==> src/rtl/fir_mac_sched_if.sv <==
// Sample/coefficient/result bundle for the time-multiplexed FIR MAC scheduler.
// The master modport drives samples and coefficients; the slave modport returns results.
interface fir_mac_sched_if #(
  parameter int TAPS = 16,
  parameter int DW   = 8,
  parameter int CW   = 8,
  parameter int OW   = 8
);
  localparam int AW = $clog2(TAPS);

  logic                 in_valid;
  logic signed [DW-1:0] in_data;
  logic                 coef_we;
  logic                 coef_sel;
  logic [AW-1:0]        coef_addr;
  logic signed [CW-1:0] coef_data;
  logic                 clr_ovr;
  logic                 busy;
  logic                 out_valid;
  logic signed [OW-1:0] out_a;
  logic signed [OW-1:0] out_b;
  logic                 overrun;

  modport master (
    output in_valid, in_data, coef_we, coef_sel, coef_addr, coef_data, clr_ovr,
    input  busy, out_valid, out_a, out_b, overrun
  );

  modport slave (
    input  in_valid, in_data, coef_we, coef_sel, coef_addr, coef_data, clr_ovr,
    output busy, out_valid, out_a, out_b, overrun
  );
endinterface

==> src/rtl/fir_mac_sched.sv <==
// Shared-multiplier FIR: one delay line, two coefficient banks (A = 1 MHz, B = 3 MHz),
// a single MAC walked through bank A then bank B for every accepted sample.
module fir_mac_sched #(
  parameter int TAPS  = 16,
  parameter int DW    = 8,
  parameter int CW    = 8,
  parameter int OW    = 8,
  parameter int SHIFT = 7
) (
  input  logic           clk,
  input  logic           rst,
  fir_mac_sched_if.slave bus
);
  localparam int AW  = $clog2(TAPS);
  localparam int PW  = DW + CW;
  localparam int ACW = PW + AW;

  typedef enum logic [1:0] {IDLE, MAC_A, MAC_B} state_t;

  state_t                state, state_nx;
  logic [AW-1:0]         k;
  logic signed [DW-1:0]  x  [TAPS];
  logic signed [CW-1:0]  ca [TAPS];
  logic signed [CW-1:0]  cb [TAPS];
  logic signed [ACW-1:0] acc, acc_nx, sh;
  logic signed [PW-1:0]  prod;
  logic signed [CW-1:0]  coef;
  logic signed [OW-1:0]  hold_a, res_sat, out_a_r, out_b_r;
  logic                  last, fits, out_valid_r, overrun_r;

  always_ff @(posedge clk or posedge rst) begin
    if (rst) state <= IDLE;
    else     state <= state_nx;
  end

  always_comb begin
    state_nx = state;
    last     = (k == AW'(TAPS - 1));
    unique case (state)
      IDLE:    if (bus.in_valid) state_nx = MAC_A;
      MAC_A:   if (last)         state_nx = MAC_B;
      MAC_B:   if (last)         state_nx = IDLE;
      default:                   state_nx = IDLE;
    endcase
  end

  // One MAC per edge; saturation looks at the bits above the output sign bit.
  always_comb begin
    coef   = (state == MAC_B) ? cb[k] : ca[k];
    prod   = x[k] * coef;
    acc_nx = acc + {{AW{prod[PW-1]}}, prod};
    sh     = acc_nx >>> SHIFT;
    fits   = (sh[ACW-1:OW-1] == '0) || (sh[ACW-1:OW-1] == '1);
    if (fits)           res_sat = sh[OW-1:0];
    else if (sh[ACW-1]) res_sat = {1'b1, {(OW-1){1'b0}}};
    else                res_sat = {1'b0, {(OW-1){1'b1}}};
  end

  always_ff @(posedge clk or posedge rst) begin
    if (rst) begin
      for (int unsigned i = 0; i < TAPS; i++) begin
        x[i]  <= '0;
        ca[i] <= '0;
        cb[i] <= '0;
      end
      acc         <= '0;
      k           <= '0;
      hold_a      <= '0;
      out_a_r     <= '0;
      out_b_r     <= '0;
      out_valid_r <= 1'b0;
      overrun_r   <= 1'b0;
    end else begin
      out_valid_r <= 1'b0;
      if (bus.in_valid && state != IDLE) overrun_r <= 1'b1;
      else if (bus.clr_ovr)              overrun_r <= 1'b0;

      unique case (state)
        IDLE: begin
          if (bus.coef_we) begin
            if (bus.coef_sel) cb[bus.coef_addr] <= bus.coef_data;
            else              ca[bus.coef_addr] <= bus.coef_data;
          end
          if (bus.in_valid) begin
            for (int unsigned i = TAPS - 1; i > 0; i--) x[i] <= x[i-1];
            x[0] <= bus.in_data;
            acc  <= '0;
            k    <= '0;
          end
        end
        MAC_A: begin
          if (last) begin
            hold_a <= res_sat;
            acc    <= '0;
            k      <= '0;
          end else begin
            acc <= acc_nx;
            k   <= k + 1'b1;
          end
        end
        MAC_B: begin
          if (last) begin
            out_a_r     <= hold_a;
            out_b_r     <= res_sat;
            out_valid_r <= 1'b1;
            acc         <= '0;
            k           <= '0;
          end else begin
            acc <= acc_nx;
            k   <= k + 1'b1;
          end
        end
        default: ;
      endcase
    end
  end

  always_comb begin
    bus.busy      = (state != IDLE);
    bus.out_valid = out_valid_r;
    bus.out_a     = out_a_r;
    bus.out_b     = out_b_r;
    bus.overrun   = overrun_r;
  end
endmodule

==> src/flat_wrapper.sv <==
// flat-port wrapper written by rule: the top's interface ports become plain ports
module fir_mac_sched_flat 
#(
  parameter int TAPS  = 16,
  parameter int DW    = 8,
  parameter int CW    = 8,
  parameter int OW    = 8,
  parameter int SHIFT = 7
)
  (clk, rst, bus_in_valid, bus_in_data, bus_coef_we, bus_coef_sel, bus_coef_addr, bus_coef_data, bus_clr_ovr, bus_busy, bus_out_valid, bus_out_a, bus_out_b, bus_overrun);
  fir_mac_sched_if #(.TAPS(TAPS), .DW(DW), .CW(CW), .OW(OW)) bus_i ();
  input  logic clk;
  input  logic rst;
  input wire logic [$bits(bus_i.in_valid)-1:0] bus_in_valid;
  input wire logic [$bits(bus_i.in_data)-1:0] bus_in_data;
  input wire logic [$bits(bus_i.coef_we)-1:0] bus_coef_we;
  input wire logic [$bits(bus_i.coef_sel)-1:0] bus_coef_sel;
  input wire logic [$bits(bus_i.coef_addr)-1:0] bus_coef_addr;
  input wire logic [$bits(bus_i.coef_data)-1:0] bus_coef_data;
  input wire logic [$bits(bus_i.clr_ovr)-1:0] bus_clr_ovr;
  output wire logic [$bits(bus_i.busy)-1:0] bus_busy;
  output wire logic [$bits(bus_i.out_valid)-1:0] bus_out_valid;
  output wire logic [$bits(bus_i.out_a)-1:0] bus_out_a;
  output wire logic [$bits(bus_i.out_b)-1:0] bus_out_b;
  output wire logic [$bits(bus_i.overrun)-1:0] bus_overrun;
  assign bus_i.in_valid = bus_in_valid;
  assign bus_i.in_data = bus_in_data;
  assign bus_i.coef_we = bus_coef_we;
  assign bus_i.coef_sel = bus_coef_sel;
  assign bus_i.coef_addr = bus_coef_addr;
  assign bus_i.coef_data = bus_coef_data;
  assign bus_i.clr_ovr = bus_clr_ovr;
  assign bus_busy = bus_i.busy;
  assign bus_out_valid = bus_i.out_valid;
  assign bus_out_a = bus_i.out_a;
  assign bus_out_b = bus_i.out_b;
  assign bus_overrun = bus_i.overrun;
  fir_mac_sched #(.TAPS(TAPS), .DW(DW), .CW(CW), .OW(OW), .SHIFT(SHIFT)) u_core (.clk(clk), .rst(rst), .bus(bus_i));
endmodule
==> config.mk <==
export PLATFORM = ihp-sg13g2
export DESIGN_NAME = fir_mac_sched_flat
export DESIGN_NICKNAME = d
export VERILOG_FILES = /design/src/rtl/fir_mac_sched_if.sv /design/src/rtl/fir_mac_sched.sv /design/src/flat_wrapper.sv
export SDC_FILE = /design/constraint.sdc
export NUM_CORES = 1
export LEC_CHECK = 0
export ABC_AREA = 1
export BUFFER_PORTS_ARGS = -buffer_cell sg13g2_buf_2
export CORE_AREA = 18 18 360 363
export DETAILED_ROUTE_END_ITERATION = 7
export DIE_AREA = 0 0 378 381
export GPL_TIMING_DRIVEN = 1
export PLACE_DENSITY = 0.68
export SYNTH_ARGS = -nofsm -noshare
export SYNTH_HDL_FRONTEND = slang
export SYNTH_SLANG_ARGS = --single-unit
export TNS_END_PERCENT = 5
==> constraint.sdc <==
create_clock -name clk -period 8.3 [get_ports clk]
set_input_delay 0 -clock clk [delete_from_list [all_inputs] [get_ports clk]]
set_output_delay 0 -clock clk [all_outputs]
set_load 0.1 [all_outputs]
==> flow_metrics.tcl, run 1 <==
set metrics [dict create \
    outcome "completed" \
    h-tree-depth 3 \
    slowest_stage "dfrbpq_1" \
    r2r-start "u_core.k[2]" \
    core_um2 118000 \
    clk_latency_ns 0.29 \
    syn_area_um2 46400 \
    initialDrtViolationCount 1084 \
    finClkSkew_ns 0.00783 \
    cts_buffers 64 \
    fillerInstances 7277 \
    hold_path_class "in2reg" \
    multiInputGateArea_um2 20100 \
    synthCells 3178 \
    ys_seq_area_share_pct 46.0 \
    globalRouteOverflowTotal 0 \
    slew-limit-headroom_pct 76.5 \
    metal3_wirelength_um 41000 \
    synth_warnings 1 \
    tightest_slew_ns 0.588 \
    crit_path_end_kind "register" \
    clk_path_buf_depth 3 \
    required_ns 8.48 \
    postCtsResizedCells 0 \
    synth_compound_gate_area_share_pct 12.0 \
    fin_tns_setup_ns 0 \
    hold_viol 0 \
    syn_to_final_growth_pct 5.18 \
    wirelength_um 91500 \
    grt_max_degree 9 \
    portBuffers 44 \
    finalWeightedCongestion 0.487 \
    wire_per_inst_um 27.0 \
    ios 45 \
    postRouteAntennaNets 0 \
    synth-xor-area-share_pct 2.88 \
    worst-setup-path-type "reg2reg" \
    clk_pin_slew_worst_paths_ns 0.03 \
    crit_top_cell "nand2_1" \
    ys_seq_elements 436 \
    rsz0062_at_grt "false" \
    drv_fanout 0 \
    n_antenna_cell 0 \
    fin_nets 3413 \
    synthMuxAreaShare_pct 2.31 \
    die_w_um 378 \
    synth_fp_nets 3204 \
    start_kind "register" \
    cts_root_buffer "buf_16" \
    drc 0 \
    min_from "bus_in_valid" \
    arrival_ns 5.71 \
    startpoint "u_core.k[2]" \
    dp_slack_ns 2.88 \
    die_area_um2 144000 \
    grt_pass1_wl_um 142000 \
    yosys.area_share.simple_pct 26.1 \
    timing.fmax_ghz 0.181 \
    max_cap_violations 0 \
    synth.area.top_cells "dfrbpq_1 46%, nand2_1 9.7%, a21oi_1 7.2%, nor2_1 5.7%, nand3_1 5.2%" \
    drive_gt1_share_pct 7.32 \
    post-cts-setup-buffer-count 0 \
    antenna_found_initial 0 \
    fp.dieH_um 381 \
    syn_area_per_cell_um2 14.6 \
    min_period_ns 5.54 \
    drtPass1Iterations 5 \
    rows 91 \
    dp_hpwl_um 70400 \
    synth-main-ff-cell "dfrbpq_1" \
    setup_viol_count_final 0 \
    vias 21130 \
    yosys.area.top_type "dfrbpq_1" \
    taps 0 \
    period_share_pct 66.7 \
    start_util_pct 39.5 \
    yosysUniqueCellTypes 36 \
    cts_tree "done" \
    grt_pass1_vias 20965 \
    metal2_length_um 47400 \
    setup_ws_ns 2.76 \
    synth.most_common_cell "nand2_1" \
    path_max_fanout 8 \
    cts_sinks 436 \
    yosysTopAreaCellShare_pct 46.0 \
    viasPerCell 6.24 \
    max_stage_delay_ns 0.27 \
    synth_comb_area_leader "simple AND/OR/NAND/NOR gates" \
    synthTopCellsByCount "622 x nand2_1, 436 x dfrbpq_1, 370 x a21oi_1" \
    area.sequential_um2 21400 \
    grt_use_total_pct 8.19 \
    dr_wl_metal4_um 3100 \
    final_max_slew_viol_count 0 \
]
## sequential cells by signal, summed over array words and instances (netlist names)
register,flops
u_core.x,128
u_core.bus.out_b,8
u_core.hold_a,8
u_core.k,4
u_core.ca,128
u_core.bus.out_valid,1
u_core.cb,128
u_core.bus.overrun,1
u_core.state,2
u_core.acc,20
u_core.bus.out_a,8
## cells in the final DEF, fill, tap and decap left out, types with 3 or more instances in the layout
cell           synthesis  final
a21o_1                 7      7
a21oi_1              370    370
a21oi_2                5      5
a22oi_1                5      5
and2_1                 8      8
buf_1                131    314
buf_16                28     65
buf_2                 14     44
dfrbpq_1             436    436
dlygate4sd3_1          0     19
inv_1                235    235
inv_2                  7      7
inv_4                  5      6
mux2_1                59     59
nand2_1              622    622
nand2_2              106    106
nand2b_1              55     55
nand2b_2               3      3
nand3_1              267    267
nand3b_1               8      8
nand4_1                8      8
nor2_1               366    366
nor2_2                 7      7
nor2b_1               28     28
nor3_1                13     13
o21ai_1              221    221
or2_1                  3      3
xnor2_1               66     66
xor2_1                26     26
## area by class of cell
type	count	share of cell area, %
clock buffer	65	6.04
clock inverter	1	0.0223
inverter	249	2.91
multi-input combinational	2259	41.2
sequential	436	43.8
timing repair buffer	377	6.12
## cell families after synthesis
| kind of cell | after synthesis |
|---|---|
| xor gates and xnor gates | 92 |
| muxes | 59 |
| AOI/OAI and AO/OA | 609 |
| DFF | 436 |
| and+or+nand+nor | 1499 |
| buffers and inverters | 483 |
## worst max-delay path, delay by kind of cell, from the launching register on
| kind | cells | cell delay (ns) |
|---|---|---|
| and+or+nand+nor | 44 | 3.51 |
| buffers and inverters | 7 | 1.34 |
| DFF | 1 | 0.27 |
| AOI/OAI and AO/OA | 3 | 0.36 |
## path summary, 6_finish.rpt
path                       slack, ns  cells past startpoint                  end
setup / recovery                2.76                     54  u_core.bus.out_b[4]
min in group asynchronous       0.40                      3        u_core.ca[47]
setup reg to reg                2.76                     54  u_core.bus.out_b[4]
hold reg to reg                 0.28                      2         u_core.x[86]
hold / removal                  0.06                      4      u_core.state[0]
max in group asynchronous       6.26                      9        u_core.x[123]
## routing by layer
layer / up-vias / share of wire, % / GRT usage (%)
Metal1: 10998 / - / -
Metal2: 9686 / 52 / 20.0
Metal3: 446 / 45 / 13.3
Metal4: 0 / 3.4 / 0.0793
Metal5: - / 0 / 0
## per-stage QoR
stage / utilization [%] / instance area (µm²) / hold WS, ns / cells
2_1_floorplan: - / 46400 / 0.0811 / 3178
5_1_grt: 41.5 / 48800 / 0.0386 / 3387
3_5_place_dp: 38.7 / 45600 / 0.156 / 3302
4_1_cts: 41.5 / 48800 / 0.0261 / 3387
6_report: 41.5 / 48800 / 0.0571 / 3387
3_3_place_gp: 38.7 / 45600 / 0.157 / 3302
## timing repair
action / 4_1_cts / 5_1_grt
hold buffers: 19 / 0
hold endpoints to repair: 46 / 0
setup endpoints to repair: 0 / 0
Power of run 1 is left out: the tool's default activity adds up to more than one toggle a clock period on the data nets, which glitch-free logic cannot reach.
==> run 2: changes to the inputs <==
Settings changed: ABC_AREA 1 to 0, CORE_AREA 18 18 360 363 to 18 18 361 364, DIE_AREA 0 0 378 381 to 0 0 379 382, PLACE_DENSITY 0.68 to 0.7.
Clock period 8.3 ns to 4.7 ns, I/O delays scaled along.
==> flow_metrics.tcl, run 2 <==
set metrics [dict create \
    outcome "finished, violations left" \
    violations "setup timing" \
    die_w_um 379 \
    stdcell_area_um2 53800 \
    cts_sinks 436 \
    yosysUniqueCellTypes 41 \
    slew-limit-headroom_pct 51.3 \
    syn_to_final_growth_pct 15.5 \
    largestRegisters "u_core.ca: 128 flops, u_core.cb: 128 flops, u_core.x: 128 flops" \
    core_um2 118000 \
    fin_nets 2987 \
    arrival_ns 5.34 \
    setup_viol_count_final 21 \
    clk_path_buf_depth 3 \
    wirelength_um 91500 \
    die_area_um2 145000 \
    start_kind "register" \
    synth_warnings 1 \
    drive_gt1_share_pct 11.0 \
    dr_wl_metal4_um 3130 \
    synthMuxAreaShare_pct 24.2 \
    start_util_pct 39.6 \
    vdd_ir_drop_max_uv 8990 \
    max_stage_delay_ns 0.24 \
    syn_area_per_cell_um2 19.5 \
    cts_root_buffer "buf_16" \
    synthTopCellsByCount "499 x mux2_1, 436 x dfrbpq_1, 160 x buf_1" \
    synth-xor-area-share_pct 3.77 \
    yosys.area.top_type "dfrbpq_1" \
    hold_viol 0 \
    n_antenna_cell 0 \
    period_share_pct 110 \
    synth-main-ff-cell "dfrbpq_1" \
    setup_ws_ns -0.492 \
    metal2_length_um 49600 \
    rows 91 \
    dp_hpwl_um 70400 \
    clk_pin_slew_worst_paths_ns 0.03 \
    placed_cell_area_um2 49700 \
    finClkSkew_ns 0.00925 \
    final_cell_mix "581 x buf_1, 498 x mux2_1, 434 x dfrbpq_1" \
    syn_area_um2 46600 \
    wire_per_inst_um 30.9 \
    required_ns 4.85 \
    vias 19880 \
    drv_fanout 0 \
    synth_fp_nets 2415 \
    initialDrtViolationCount 1076 \
    grt_max_degree 9 \
    finalPower_mw 18.3 \
    cts_tree "done" \
    fp.dieH_um 382 \
    yosysTopAreaCellShare_pct 45.8 \
    final_max_slew_viol_count 0 \
    h-tree-depth 3 \
    leakagePower_nw 4390 \
    postRouteAntennaNets 0 \
    timing.fmax_ghz 0.193 \
    slowest_stage "a22oi_1" \
    min_period_ns 5.19 \
    drtPass1Iterations 5 \
    viasPerCell 6.71 \
    crit_path_end_kind "register" \
    hold_path_class "in2reg" \
    synthCells 2389 \
    rsz0062_at_grt "true" \
    taps 0 \
    ys_seq_area_share_pct 45.8 \
    grt_pass1_wl_um 142000 \
    final_common_cell "buf_1" \
    portBuffers 44 \
    grt_use_total_pct 8.04 \
    metal3_wirelength_um 38800 \
    path_max_fanout 7 \
    tightest_slew_ns 1.22 \
    p_per_area_nw_per_um2 340 \
    drc 0 \
    finalWeightedCongestion 0.493 \
    worst-setup-path-type "reg2reg" \
    antenna_found_initial 0 \
    max_cap_violations 0 \
    synth.most_common_cell "mux2_1" \
    synth_compound_gate_area_share_pct 7.57 \
    ys_seq_elements 436 \
    globalRouteOverflowTotal 0 \
    ios 45 \
    synth.area.top_cells "dfrbpq_1 46%, mux2_1 19%, mux4_1 4.7%, xnor2_1 2.7%, buf_1 2.5%" \
    grt_pass1_vias 20224 \
    highest_layer "Metal5" \
    clk_latency_ns 0.29 \
    yosys.area_share.simple_pct 11.9 \
    cts_buffers 64 \
    synth_comb_area_leader "multiplexers" \
]
## run 2: changes by cell type after synthesis, moves of 33 or more
cell	delta
and2_1	+33
nand3_1	-203
mux4_1	+58
nand2_1	-473
a21oi_1	-281
nor2_1	-243
o21ai_1	-121
a21o_1	+34
a22oi_1	+58
mux2_1	+440
buf_2	+38
inv_1	-198
nand2_2	-100
## run 2: power by group
part	internal [mW]	switching (mW)
Sequential	6.13	0.325
Combinational	4.40	4.38
Clock	2.01	1.07
## run 2: cell families after synthesis
logic type      after synthesis
xor+xnor                    121
mux                         558
buf+inv                     316
compound gates              335
flops                       436
simple gates                623
## run 2: layout make-up
class | instances | area [µm²]
Clock buffer | 65 | 2950
Sequential cell | 436 | 21400
Timing Repair Buffer | 781 | 6980
Clock inverter | 1 | 10.9
Fill cell | 6627 | 64000
Inverter | 41 | 236
Multi-Input combinational cell | 1637 | 22300
## run 2: per-layer routing
layer,track usage [%],vias to the layer above
Metal2,20.2,9364
Metal1,-,9983
Metal5,0,-
Metal3,12.5,527
Metal4,0.143,6
## run 2: what timing repair did
action / CTS / global route
pin swaps: 27 / 86
setup buffers: 21 / 45
endpoints found under the setup margin: 23 / 23
hold endpoints to repair: 49 / 0
hold buffers: 20 / 0
resized for setup: 25 / 59
## run 2: worst paths after layout
kind | end | depth (start not counted) | from | slack (ns)
min reg2reg | u_core.hold_a[0] | 2 | u_core.hold_a[0] | 0.30
min in group asynchronous | u_core.x[46] | 3 | rst | 0.38
max reg2reg | u_core.hold_a[1] | 35 | u_core.k[2] | -0.49
max in group asynchronous | u_core.k[2] | 9 | rst | 2.84
min | u_core.cb[63] | 3 | bus_coef_addr[0] | 0.26
max | u_core.hold_a[1] | 35 | u_core.k[2] | -0.49
## run 2: critical path: cells and delay by family, from the launching register on
kind / cells / cell delay, ns
buffers and inverters: 7 / 0.77
and+or+nand+nor: 11 / 1.37
AOI/OAI and AO/OA: 11 / 1.67
muxes: 5 / 0.95
DFF: 1 / 0.19
xor gates and xnor gates: 1 / 0.14
## run 2: through the flow
stage	utilization [%]	hold slack, ns	setup WS [ns]	std cells	setup TNS (ns)
2_1_floorplan	-	0.131	-0.0205	2389	-0.246
3_3_place_gp	42.1	0.195	-0.402	2806	-5.92
3_5_place_dp	42.1	0.193	-0.610	2809	-10.17
4_1_cts	45.1	0.184	-0.388	2916	-5.55
5_1_grt	45.7	0.211	-0.819	2961	-14.59
6_report	45.7	0.262	-0.492	2961	-7.51
(Power assumes the default switching activity.)
==> run 3: changes to the inputs <==
Settings changed: PLACE_DENSITY 0.7 to 0.57.
==> flow_metrics.tcl, run 3 (synthesized netlist as in run 2, its figures left out) <==
set metrics [dict create \
    vias 19801 \
    viasPerCell 6.53 \
    required_ns 4.89 \
    rsz0062_at_grt "true" \
    p_per_area_nw_per_um2 339 \
    taps 0 \
    ios 45 \
    outcome "finished, violations left" \
    path_max_fanout 5 \
    tightest_slew_ns 1.29 \
    clk_pin_slew_worst_paths_ns 0.02 \
    wire_per_inst_um 31.2 \
    finClkSkew_ns 0.0237 \
    clk_latency_ns 0.31 \
    clk_path_buf_depth 3 \
    leakagePower_nw 4340 \
    die_area_um2 145000 \
    metal3_wirelength_um 41800 \
    hold_path_class "in2reg" \
    grt_pass1_vias 20637 \
    max_cap_violations 0 \
    drc 0 \
    hold_viol 0 \
    fin_nets 3057 \
    clkPwrFrac_pct 16.8 \
    p_seq_share_pct 35.1 \
    n_antenna_cell 0 \
    drv_fanout 0 \
    hold_depth 3 \
    crit_path_end_kind "register" \
    p_int_mw 12.6 \
    globalRouteOverflowTotal 0 \
    dr_wl_metal4_um 3210 \
    violations "setup timing" \
    p_sw_mw 5.81 \
    holdPathEnd "u_core.x[120]" \
    core_um2 118000 \
    grt_use_total_pct 8.34 \
    drtPass1Iterations 5 \
    arrival_ns 5.45 \
    start_util_pct 39.6 \
    initialDrtViolationCount 1118 \
    grt_pass1_wl_um 146000 \
    final_cell_mix "622 x buf_1, 499 x mux2_1, 433 x dfrbpq_1" \
    final_cells 3032 \
    finalWeightedCongestion 0.464 \
    setup_viol_count_final 24 \
    min_from "bus_in_data[0]" \
    setup_ws_ns -0.557 \
    die_w_um 379 \
    vdd_ir_drop_max_uv 8920 \
    cts_sinks 436 \
    min_period_ns 5.26 \
    portBuffers 44 \
    cts_tree "done" \
    r2r_cells 45 \
    largestRegisters "u_core.ca: 128 flops, u_core.cb: 128 flops, u_core.x: 128 flops" \
    postRouteAntennaNets 0 \
    rows 91 \
    dp_hpwl_um 72100 \
    dp_slack_ns -0.636 \
    r2r-start "u_core.k[1]" \
    timing.fmax_ghz 0.190 \
    drive_gt1_share_pct 11.3 \
    cts_buffers 64 \
    period_share_pct 112 \
    final_common_cell "buf_1" \
    combPwrFrac_pct 48.1 \
    metal2_length_um 49600 \
    syn_to_final_growth_pct 16.5 \
    slew-limit-headroom_pct 48.7 \
    cts_root_buffer "buf_16" \
    r2r_setup_slack_ns -0.56 \
    h-tree-depth 3 \
    wirelength_um 94600 \
    max_stage_delay_ns 0.25 \
    worst-setup-path-type "reg2reg" \
    final_max_slew_viol_count 0 \
    antenna_found_initial 0 \
    timing.rr.end "u_core.acc[17]" \
    dp_cells 2864 \
    p_sw_share_pct 31.5 \
    slowest_stage "and4_2" \
    fp.dieH_um 382 \
    grt_max_degree 9 \
    crit_top_cell "buf_1" \
    start_kind "register" \
]
-- run 3: worst max path at each step --
| stage | start | to | slack, ns | cells past startpoint |
|---|---|---|---|---|
| floorplan | u_core.k[2] | u_core.hold_a[0] | -0.02 | 35 |
| global placement | u_core.k[1] | u_core.bus.out_b[2] | -0.50 | 31 |
| detailed placement | u_core.k[1] | u_core.bus.out_b[1] | -0.64 | 33 |
| CTS | u_core.k[1] | u_core.hold_a[6] | -0.35 | 35 |
| global route | u_core.k[1] | u_core.hold_a[5] | -0.92 | 37 |
| finish | u_core.k[1] | u_core.acc[17] | -0.56 | 45 |
-- run 3: final cells by class --
type | count | area, µm²
Clock buffer | 65 | 2950
Timing Repair Buffer | 851 | 7550
Fill cell | 6700 | 63600
Clock inverter | 2 | 14.5
Sequential cell | 436 | 21400
Multi-Input combinational cell | 1637 | 22200
Inverter | 41 | 236
-- run 3: power by group through the flow --
stage	combinational [mW]	sequential, mW	clock, mW
detailed placement	8.41	6.49	0
CTS	8.75	6.46	3.12
global route	9.69	6.51	3.25
global placement	8.27	6.47	0
floorplan	6.09	6.46	0
finish	8.85	6.46	3.10
-- run 3: per-stage QoR --
stage / hold slack, ns / cell area [µm²] / total power, mW / util (%) / setup TNS (ns)
final: 0.263 / 54300 / 18.4 / 46.1 / -9.93
after global routing: 0.189 / 54300 / 19.5 / 46.1 / -18.49
after CTS: 0.198 / 54200 / 18.3 / 46.0 / -5.96
after detailed placement: 0.197 / 50200 / 14.9 / 42.5 / -10.51
after global placement: 0.197 / 50200 / 14.7 / 42.5 / -7.73
after floorplan: 0.131 / 46600 / 12.5 / - / -0.246
-- run 3: what timing repair did --
item | in CTS | in global routing
setup buffers | 71 | 14
endpoints found under the hold margin | 46 | 0
resized for setup | 47 | 20
hold buffers | 20 | 0
endpoints found under the setup margin | 23 | 24
pin swaps | 59 | 28
-- run 3: critical path: cells and delay by family (launching register included) --
family | cells | cell delay, ns
XOR/XNOR | 4 | 0.48
AND/OR/NAND/NOR | 8 | 1.07
multiplexers | 3 | 0.53
buffers and inverters | 20 | 1.61
flip-flops | 1 | 0.23
AO/OA/AOI/OAI | 10 | 1.20
-- run 3: layer usage --
layer / track usage [%] / vias up / share of wire, %
Metal5: 0 / - / 0.0021
Metal4: 0.269 / 4 / 3.4
Metal3: 13.5 / 434 / 44
Metal2: 20.2 / 9249 / 52
Metal1: - / 10114 / -
